[src/rtl/ex_mem_stage.sv]
// EX/MEM pipeline latch: resolves BEQ/BNE, raises overflow traps, emits a
// one-cycle fetch redirect and freezes on HALT until reset.
module ex_mem_stage #(
  parameter logic [31:0] EXC_VECTOR = 32'h0000_0080
) (
  input  logic        CLK,
  input  logic        RST,
  input  logic        ex_valid,
  input  logic        ex_stall,
  input  logic        ex_flush,
  input  logic [31:0] alu_O,
  input  logic        alu_Z,
  input  logic        alu_N,
  input  logic        alu_V,
  input  logic [31:0] ex_pc,
  input  logic [31:0] ex_imm,
  input  logic [1:0]  ex_br_type,
  input  logic        ex_ovf_trap,
  input  logic [31:0] ex_rdata2,
  input  logic [4:0]  ex_wsel,
  input  logic        ex_regwen,
  input  logic        ex_memren,
  input  logic        ex_memwen,
  input  logic        ex_halt,
  output logic        mem_valid,
  output logic [31:0] mem_aluout,
  output logic [31:0] mem_storedata,
  output logic [4:0]  mem_wsel,
  output logic        mem_regwen,
  output logic        mem_memren,
  output logic        mem_memwen,
  output logic        mem_halt,
  output logic        mem_exc,
  output logic [31:0] mem_epc,
  output logic        redirect_valid,
  output logic [31:0] redirect_pc
);

  typedef enum logic {RUN, HALTED} state_t;

  state_t      state;
  logic        capture;
  logic        trap;
  logic        taken;
  logic [31:0] br_target;
  logic        unused_flags;

  // The negative flag carries no meaning for this stage.
  assign unused_flags = alu_N;

  assign capture   = ex_valid & ~ex_stall & ~ex_flush & (state == RUN);
  assign trap      = ex_ovf_trap & alu_V;
  assign taken     = ((ex_br_type == 2'b01) & alu_Z) | ((ex_br_type == 2'b10) & ~alu_Z);
  assign br_target = ex_pc + 32'd4 + {ex_imm[29:0], 2'b00};

  always_ff @(posedge CLK) begin
    if (RST) begin
      state          <= RUN;
      mem_valid      <= 1'b0;
      mem_aluout     <= '0;
      mem_storedata  <= '0;
      mem_wsel       <= '0;
      mem_regwen     <= 1'b0;
      mem_memren     <= 1'b0;
      mem_memwen     <= 1'b0;
      mem_halt       <= 1'b0;
      mem_exc        <= 1'b0;
      mem_epc        <= '0;
      redirect_valid <= 1'b0;
      redirect_pc    <= '0;
    end else begin
      redirect_valid <= 1'b0;
      if (capture) begin
        mem_valid     <= 1'b1;
        mem_aluout    <= alu_O;
        mem_storedata <= ex_rdata2;
        mem_wsel      <= ex_wsel;
        mem_regwen    <= ex_regwen & ~trap;
        mem_memren    <= ex_memren & ~trap;
        mem_memwen    <= ex_memwen & ~trap;
        mem_halt      <= ex_halt;
        mem_exc       <= trap;
        mem_epc       <= trap ? ex_pc : 32'd0;
        if (ex_halt) begin
          state <= HALTED;
        end
        if (trap | taken) begin
          redirect_valid <= 1'b1;
          redirect_pc    <= trap ? EXC_VECTOR : br_target;
        end
      end else if ((state == RUN) && (!ex_stall || ex_flush)) begin
        // Flush overrides stall; HALTED keeps the halt instruction latched.
        mem_valid     <= 1'b0;
        mem_aluout    <= '0;
        mem_storedata <= '0;
        mem_wsel      <= '0;
        mem_regwen    <= 1'b0;
        mem_memren    <= 1'b0;
        mem_memwen    <= 1'b0;
        mem_halt      <= 1'b0;
        mem_exc       <= 1'b0;
        mem_epc       <= '0;
      end
    end
  end

endmodule

[config.mk]
export PLATFORM = asap7
export DESIGN_NAME = ex_mem_stage
export DESIGN_NICKNAME = d
export VERILOG_FILES = /design/src/rtl/ex_mem_stage.sv
export SDC_FILE = /design/constraint.sdc
export NUM_CORES = 1
export LEC_CHECK = 0
export ABC_AREA = 1
export BUFFER_PORTS_ARGS = -buffer_cell BUFx2_ASAP7_75t_R
export CAP_MARGIN = 20
export CORE_MARGIN = 1.5
export CORE_UTILIZATION = 49
export CORNER = WC
export CTS_CLUSTER_SIZE = 30
export DETAILED_ROUTE_END_ITERATION = 16
export GPL_TIMING_DRIVEN = 0
export PLACE_DENSITY = 0.79
export SYNTH_ARGS = -nofsm -noshare
export SYNTH_HDL_FRONTEND = slang
export SYNTH_SLANG_ARGS = --single-unit
[constraint.sdc]
# times in ps, capacitances in fF
create_clock -name CLK -period 460 [get_ports CLK]
set_input_delay 46 -clock CLK [delete_from_list [all_inputs] [get_ports CLK]]
set_output_delay 46 -clock CLK [all_outputs]
set_load 5 [all_outputs]
==> flow_summary_export.csv, run 1 <==
group,metric,value,unit
sta,fin_ws,8.89,ps
hold_path,hold_class,"in -> reg",
setup_path,worstPathArrival,545,ps
grt,grt_pass1_vias,11100,
cts,tritoncts.num_buffers,17,
setup_path,worst-path-buf-inv,4,
cells_and_area,drive_gt1_frac,0.480,
die,die_y,19.7,um
status,status,"finished clean",
setup_path,max_stage_delay,57,ps
sta,tightest_slew,116,ps
synthesis,netlist_area,136,um^2
cts,clockRootBuffer,"BUFx4",
place,portBuffers,284,
die,core_area,274,um^2
synthesis,yosys_register_bits,141,
sta,period_share,0.981,
cts,clkLatencyLatePin,125,ps
cells_and_area,area_growth,29.8,%
synthesis,synth_area_leaders,"DFFHQNx1 30%, AND2x2 9.3%, AO32x1 8.9%, NAND2x1 7.2%, AOI21x1 7.0%",
detailed_routing,postRouteAntennaNets,0,
synthesis,yosys.area.top_type,"DFFHQNx1",
setup_path,worstPathMaxFanout,4,
cts,cts_tree,"done",
sta,report.final.slew_viol_count,0,
die,die_area,386,um^2
die,start_util,0.496,
power,vdd_ir_drop_max,2.43,mV
flow_run,drv_cap,0,
detailed_routing,drc,0,
place,dpl_cell_area,160,um^2
power,p_seq_frac,0.361,
detailed_routing,dr.pass1.iters,4,
die,core.rowCount,61,
setup_path,critical_path_class,"in -> reg",
cells_and_area,fin_util,0.644,
die,die_w,19.7,um
power,swShare,0.345,
cts,clock_sinks,141,
synthesis,ys.warnings.count,1,
detailed_routing,dr_total_vias,11400,
cts,clk_pin_slew,28,ps
detailed_routing,via_per_inst,6.65,
power,clock_power_share,0.345,
power,p_int,0.534,mW
synthesis,synth_top_area_frac,0.303,
detailed_routing,wl,3.59,mm
cts,cts_buffer_depth,2,
setup_path,end_kind,"register",
cells_and_area,nets,1726,
setup_path,crit_required,554,ps
setup_path,crit_chain,"BUFx2, BUFx2, NAND2x2, INVx2, NOR2x1, AND2x2, FAx1, INVx1, OAI21x1, NOR2x1, OAI21x1, OAI21x1, NAND2x1, NAND2x1, AOI21x1, NAND2x1, AOI21x1",
cts,cts-htree-levels,4,
synthesis,synth_cell_type_count,32,
synthesis,syn_area_per_cell,0.118,um^2
power,p_per_area,4640,nW/um^2
sta,max_freq,2.22,GHz
grt,overflow,0,
power,p_total,0.819,mW
cells_and_area,antenna_cells,0,
sta,setup_viol,0,
power,p_leak,2280,nW
sta,final_hold_viol_count,0,
detailed_routing,first_iter_violations,130,
grt,grt_pass1_wl,5.47,mm
sta,maxSlewHeadroom,0.637,
power,switching_power,0.282,mW
sta,finalSetupTns,0,ps
synthesis,ys_seq_area_frac,0.303,
sta,finalCriticalPeriod,451,ps
setup_path,critPathLaunchType,"input port",
power,power_frac_comb,0.294,
sta,skew,8.50,ps
synthesis,synth_nets,1298,
grt,track_usage,0.111,
place,place_congestion,0.586,
cells_and_area,design_area,176,um^2
detailed_routing,wl_per_cell,2.10,um
die,io_pins,288,
synthesis,synth_cells,1149,
setup_path,crit_family,"simple AND/OR/NAND/NOR gates",
setup_path,slowest_stage,"FAx1",
grt,grt_max_degree,17,
place,pre_cts_slack,-85.7,ps
place,dpl.hpwl,2.85,mm
-- sequential cells by signal (all words and copies together), names as in the netlist --
signal,flops
mem_epc,32
mem_halt,1
state,1
mem_exc,1
mem_regwen,1
redirect_pc,32
mem_aluout,32
redirect_valid,1
mem_memren,1
mem_wsel,5
mem_valid,1
mem_memwen,1
mem_storedata,32
-- power groups by stage --
stage	logic, mW	clock network, mW	registers, mW
5_1_grt	0.251	0.294	0.295
6_report	0.241	0.283	0.296
3_3_place_gp	0.222	0	0.306
2_1_floorplan	0.177	0	0.306
3_5_place_dp	0.224	0	0.306
4_1_cts	0.238	0.286	0.296
-- logic make-up after synthesis --
logic type | Yosys count | synth area share
compound gates | 277 | 0.234
xor+xnor | 82 | 0.0977
fa+ha+maj | 5 | 0.00536
buf+inv | 268 | 0.0991
flops | 141 | 0.303
simple gates | 376 | 0.261
-- cells in the final DEF, fill, tap and decap left out, types with 3 or more instances in the layout --
master / Yosys / routed
BUFx2: 49 / 458
INVx1: 207 / 206
AND2x2: 145 / 144
DFFHQNx1: 141 / 141
NAND2x1: 112 / 111
AO32x1: 104 / 104
AOI21x1: 81 / 81
NOR2x1: 63 / 62
OAI21x1: 61 / 61
XOR2x2: 57 / 57
AO21x1: 22 / 22
NAND2x2: 15 / 16
XNOR2x2: 16 / 16
BUFx10: 0 / 16
NOR2x2: 10 / 11
INVx2: 8 / 9
NAND3x1: 8 / 8
XOR2x1: 7 / 7
AND3x1: 6 / 6
AND2x4: 4 / 5
OR3x1: 5 / 5
NOR3x1: 5 / 5
INVx3: 2 / 5
MAJx2: 4 / 4
OA21x2: 4 / 4
OR2x2: 3 / 3
CKINVDCx8: 0 / 3
CKINVDCx6p67: 0 / 3
-- synthesized netlist by cell type --
master and instances:
AND3x1 6, DFFHQNx1 141, OAI21x1 61, NAND2x1 112
OR2x2 3, BUFx2 49, NOR2x2 10, XNOR2x1 2
MAJx2 4, AO22x1 2, INVx3 2, XNOR2x2 16
AOI211x1 2, AND2x4 4, OR3x1 5, INVx2 8
BUFx3 1, AO32x1 104, NOR3x1 5, NAND3x1 8
INVx1 207, FAx1 1, BUFx6f 1, AOI21x1 81
OAI22x1 1, NAND2x2 15, AO21x1 22, AND2x2 145
XOR2x1 7, OA21x2 4, NOR2x1 63, XOR2x2 57
-- worst paths after layout --
kind                               start                            to  slack [ps]  cells past startpoint
min                             alu_O[2]    mem_aluout[2]$_SDFFE_PP0P_           6                      4
max                             ex_pc[3]  redirect_pc[29]$_SDFFE_PP0P_           9                     17
min reg2reg  redirect_pc[7]$_SDFFE_PP0P_   redirect_pc[7]$_SDFFE_PP0P_          86                      1
max reg2reg           state$_SDFFE_PP0P_   redirect_pc[0]$_SDFFE_PP0P_          18                      8
-- cell type report --
type / instances / area, um^2
Buffer: 51 / 3.86
Timing Repair Buffer: 409 / 29.8
Clock buffer: 17 / 3.37
Multi-Input combinational cell: 740 / 81.5
Sequential cell: 141 / 41.1
Tap cell: 122 / 3.56
Inverter: 217 / 9.71
Fill cell: 1403 / 97.5
Clock inverter: 15 / 3.53
-- tightest hold or removal path: stages --
cell	delay [ps]
BUFx2	23
BUFx2	26
AO32x1	32
AND2x2	27
-- routing by layer --
layer	GRT usage	routed length, um	vias up	part of all wire
M2	0.199	1070	5836	0.30
M7	0	0	-	0
M6	0	0	0	0
M3	0.239	1810	781	0.50
M4	0.0541	453	223	0.13
M5	0.0464	258	0	0.072
M1	-	-	4550	-
-- per-stage QoR --
stage	std cells	hold WS [ps]
floorplan	1149	79.8
global placement	1555	86.1
detailed placement	1555	87.3
CTS	1697	0.853
global route	1712	-0.474
finish	1712	5.57
-- timing repair --
action	4_1_cts	5_1_grt
endpoints found under the hold margin	113	12
setup buffers	2	3
hold buffers	108	12
pin swaps	2	2
resized for setup	4	2
endpoints found under the setup margin	18	8
Note: power is estimated with default switching activity, not from simulation.
==> run 2: changes to the inputs <==
==> constraint.sdc (replaced) <==
# times in ps, capacitances in fF
create_clock -name CLK -period 460 [get_ports CLK]
set_input_delay 23 -clock CLK [delete_from_list [all_inputs] [get_ports CLK]]
set_output_delay 23 -clock CLK [all_outputs]
set_load 5 [all_outputs]
==> flow_summary_export.csv, run 2 (synthesis gave the netlist of run 1 again) <==
group,metric,value,unit
grt,track_usage,0.119,
sta,max_freq,2.22,GHz
sta,tightest_slew,114,ps
sta,maxSlewHeadroom,0.644,
setup_path,r2r_end,"redirect_pc[3]$_SDFFE_PP0P_",
power,p_per_area,4620,nW/um^2
setup_path,critPathLaunchType,"input port",
cts,cts-htree-levels,4,
die,io_pins,288,
hold_path,hold_path_depth,4,
grt,grt_pass1_wl,5.91,mm
sta,finalSetupTns,0,ps
grt,grt_max_degree,17,
status,status,"finished clean",
place,place_congestion,0.604,
sta,period_share,0.977,
flow_run,drv_cap,0,
setup_path,r2r_slack,13,ps
cells_and_area,drive_gt1_frac,0.511,
cells_and_area,area_growth,35.9,%
sta,skew,8.20,ps
sta,setup_viol,0,
cts,clk_pin_slew,25,ps
die,die_y,19.7,um
die,start_util,0.496,
setup_path,max_stage_delay,57,ps
grt,overflow,0,
hold_path,hold_class,"in -> reg",
place,dpl.hpwl,2.89,mm
cells_and_area,nets,1832,
setup_path,crit_required,551,ps
power,p_leak,2400,nW
cells_and_area,final_common_cell,"BUFx2",
hold_path,worstHoldStart,"RST",
die,core_area,274,um^2
detailed_routing,drc,0,
setup_path,r2r-start,"state$_SDFFE_PP0P_",
cells_and_area,antenna_cells,0,
setup_path,end_kind,"register",
die,die_area,386,um^2
setup_path,worstPathArrival,540,ps
cells_and_area,final_cell_mix,"563 x BUFx2, 207 x INVx1, 144 x AND2x2",
cells_and_area,design_area,185,um^2
setup_path,crit_chain,"BUFx2, BUFx2, NAND2x1, INVx1, NOR2x1, AND2x2, FAx1, AOI21x1, AOI21x1, INVx1, NAND2x1, NAND2x1, AOI21x1, OR2x2, NAND2x1, AOI21x1",
detailed_routing,dr_total_vias,12100,
place,dpl_cell_area,160,um^2
cts,cts_buffer_depth,2,
detailed_routing,via_per_inst,6.64,
cells_and_area,final_cells,1818,
sta,final_hold_viol_count,0,
detailed_routing,first_iter_violations,200,
cts,cts_tree,"done",
detailed_routing,wl_per_cell,2.11,um
cts,clockRootBuffer,"BUFx4",
sta,finalCriticalPeriod,450,ps
power,vdd_ir_drop_max,2.65,mV
cts,clkLatencyLatePin,125,ps
place,portBuffers,284,
grt,grt_pass1_vias,11700,
setup_path,critical_path_class,"in -> reg",
die,core.rowCount,61,
place,dpl.cell_count,1555,
detailed_routing,postRouteAntennaNets,0,
sta,report.final.slew_viol_count,0,
cts,tritoncts.num_buffers,17,
cts,clock_sinks,141,
setup_path,r2r_cells,9,
die,die_w,19.7,um
hold_path,hold_path_end,"redirect_pc[31]$_SDFFE_PP0P_",
setup_path,worstPathMaxFanout,4,
detailed_routing,dr.pass1.iters,4,
setup_path,slowest_stage,"FAx1",
detailed_routing,wl,3.84,mm
run 2: how the worst max path moves through the flow:
stage | startpoint | to | slack [ps] | cells past startpoint
after floorplan | ex_pc[3] | redirect_pc[29]$_SDFFE_PP0P_ | 0.7 | 15
after global placement | ex_pc[3] | redirect_pc[29]$_SDFFE_PP0P_ | -71 | 16
after detailed placement | ex_pc[3] | redirect_pc[29]$_SDFFE_PP0P_ | -80 | 16
after CTS | state$_SDFFE_PP0P_ | redirect_pc[21]$_SDFFE_PP0P_ | 5 | 10
after global routing | ex_pc[3] | redirect_pc[23]$_SDFFE_PP0P_ | -3 | 16
final | ex_pc[3] | redirect_pc[23]$_SDFFE_PP0P_ | 10 | 16
run 2: stage by stage:
step           power (mW)   util  setup WS [ps]  hold slack, ps
2_1_floorplan       0.483      -          0.683            56.8
3_3_place_gp        0.528  0.585          -71.4            86.2
3_5_place_dp        0.530  0.585          -80.4            88.0
4_1_cts             0.852  0.673           5.49           0.528
5_1_grt             0.875  0.674          -2.99           0.428
6_report            0.853  0.674           10.4            4.93
run 2: power breakdown:
| part | internal (mW) | switching [mW] | total (mW) |
|---|---|---|---|
| sequential | 0.294 | 0.00161 | 0.296 |
| combinational | 0.108 | 0.142 | 0.252 |
| clock | 0.162 | 0.142 | 0.305 |
| total | 0.564 | 0.286 | 0.853 |
run 2: layout make-up:
class / count / area (um^2)
tap: 122 / 3.56
buffer: 51 / 3.88
fill: 1301 / 89.2
clock inverter: 13 / 3.51
sequential: 141 / 41.1
inverter: 217 / 9.68
timing repair buffer: 515 / 37.5
multi-input combinational: 740 / 81.4
clock buffer: 19 / 4.01
run 2: critical path: cells and delay by family:
| family | cells | cell delay, ps |
|---|---|---|
| buffers and inverters | 4 | 124 |
| and+or+nand+nor | 7 | 202 |
| adders and majority gates | 1 | 57 |
| AOI/OAI and AO/OA | 4 | 130 |
run 2: layer usage:
metal,GRT usage,wire [um]
M7,0,0
M6,0,0
M5,0.0459,244
M4,0.0595,512
M3,0.255,1930
M2,0.218,1150
run 2: repair_timing:
item / in CTS / in global routing
hold buffers: 225 / 1
setup endpoints to repair: 20 / 11
pin swaps: 1 / 2
gates resized for setup: 4 / 2
hold endpoints to repair: 117 / 1
setup buffers: 1 / 4
==> run 3: changes to the inputs <==
Settings changed: CORE_UTILIZATION 49 to 50, PLACE_DENSITY 0.79 to 0.77.
Clock period 460 ps to 550 ps, I/O delays scaled along.
==> flow_summary_export.csv, run 3 (synthesis gave the netlist of run 1 again) <==
group,metric,value,unit
cells_and_area,multi_input_area,81.4,um^2
setup_path,slowest_stage,"DFFHQNx1",
grt,overflow,0,
sta,tightest_slew,115,ps
cells_and_area,final_cells,1795,
detailed_routing,drc,0,
sta,setup_viol,0,
setup_path,end_kind,"register",
die,io_pins,288,
flow_run,drv_cap,0,
detailed_routing,via_per_inst,6.61,
die,core_area,267,um^2
cells_and_area,design_area,182,um^2
sta,maxSlewHeadroom,0.639,
setup_path,crit_required,648,ps
sta,finalCriticalPeriod,513,ps
die,die_y,19.5,um
grt,track_usage,0.118,
detailed_routing,postRouteAntennaNets,0,
place,place_congestion,0.602,
cts,clk_pin_slew,27,ps
cts,clkLatencyLatePin,124,ps
detailed_routing,wl_per_cell,2.08,um
detailed_routing,wl,3.73,mm
power,p_per_area,3840,nW/um^2
setup_path,r2r_slack,37,ps
sta,skew,7.83,ps
setup_path,critPathLaunchType,"register",
cells_and_area,drive_gt1_frac,0.505,
cells_and_area,nets,1811,
grt,grt_max_degree,17,
cells_and_area,area_growth,34.1,%
cts,cts_tree,"done",
cts,cts-htree-levels,4,
detailed_routing,wl_m3,1.88,mm
cts,tritoncts.num_buffers,17,
power,p_leak,2350,nW
setup_path,worstPathMaxFanout,10,
grt,grt_pass1_vias,11600,
cells_and_area,n_fill_cell,1306,
sta,final_hold_viol_count,0,
setup_path,crit_chain,"AND2x2, AND2x4, INVx1, NOR2x2, AND2x4, INVx3, BUFx3, AO21x1, BUFx2, AOI21x1",
sta,report.final.slew_viol_count,0,
hold_path,hold_class,"in -> reg",
sta,period_share,0.933,
detailed_routing,wl_m4,463,um
cts,clockRootBuffer,"BUFx4",
sta,rsz0062_at_grt,"no",
status,status,"finished clean",
die,die_w,19.5,um
cts,postCtsSetupBuffers,0,
place,dpl.hpwl,2.86,mm
power,vdd_ir_drop_max,2.08,mV
detailed_routing,wl_m2,1.15,mm
place,dpl.cell_count,1553,
cells_and_area,final_common_cell,"BUFx2",
place,dpl_cell_area,160,um^2
die,core.rowCount,60,
place,portBuffers,284,
cells_and_area,final_cell_mix,"543 x BUFx2, 207 x INVx1, 145 x AND2x2",
detailed_routing,dr.pass1.iters,4,
grt,grt_pass1_wl,5.84,mm
die,die_area,380,um^2
cells_and_area,antenna_cells,0,
sta,max_freq,1.95,GHz
setup_path,max_stage_delay,84,ps
die,start_util,0.509,
setup_path,critical_path_class,"reg -> reg",
setup_path,cp_common_cell,"AND2x4",
cts,cts_buffer_depth,2,
cells_and_area,seq_area,41.1,um^2
setup_path,worstPathArrival,611,ps
detailed_routing,dr_total_vias,11900,
cts,clock_sinks,141,
detailed_routing,first_iter_violations,193,
-- run 3: area by class of cell --
cell class | count | share of cell area
multi-input cells | 740 | 0.446
repair buffers | 494 | 0.198
well taps | 120 | 0.0192
flip-flops and latches | 141 | 0.226
plain buffers | 51 | 0.0209
inverters | 217 | 0.0530
clock buffers | 18 | 0.0196
clock inverters | 14 | 0.0178
-- run 3: routing by layer --
metal  global-route usage  vias to the layer above
M1                      -                     4718
M2                  0.217                     6148
M3                  0.254                      806
M4                 0.0571                      192
M5                 0.0443                        2
M6                      0                        0
M7                      0                        -
-- run 3: report_power, final --
part           leakage (nW)  switching, mW  internal [mW]
clock network           104          0.120          0.123
registers               359        0.00129          0.246
logic                  1890          0.118         0.0896
total                  2350          0.240          0.458
-- run 3: through the flow --
stage | setup TNS, ps | util | hold slack [ps] | power [mW] | setup WS (ps)
CTS | 0 | 0.682 | 0.399 | 0.700 | 16.2
global placement | 0 | 0.600 | 86.2 | 0.442 | 5.46
floorplan | 0 | - | 61.3 | 0.404 | 80.7
global route | 0 | 0.683 | 0.124 | 0.719 | 23.9
finish | 0 | 0.683 | 3.99 | 0.700 | 37.1
detailed placement | -0.218 | 0.600 | 90.4 | 0.444 | -0.218
-- run 3: repair_timing --
item                                   4_1_cts  5_1_grt
hold buffers                               207        3
setup endpoints to repair                    0        1
endpoints found under the hold margin      116        3
gates resized for setup                      0        1
-- run 3: worst paths after layout --
kind | cells past startpoint | end | start
worst max-delay path | 10 | redirect_pc[2]$_SDFFE_PP0P_ | state$_SDFFE_PP0P_
worst min-delay path | 4 | mem_epc[5]$_SDFFE_PP0P_ | ex_pc[5]
worst max register to register | 10 | redirect_pc[2]$_SDFFE_PP0P_ | state$_SDFFE_PP0P_
worst min register to register | 1 | redirect_pc[7]$_SDFFE_PP0P_ | redirect_pc[7]$_SDFFE_PP0P_
-- run 3: critical path: cells and delay by family, from the launching register on --
family          cells  cell delay (ps)
simple gates        4              197
buf+inv             4              142
flops               1               84
compound gates      2               57
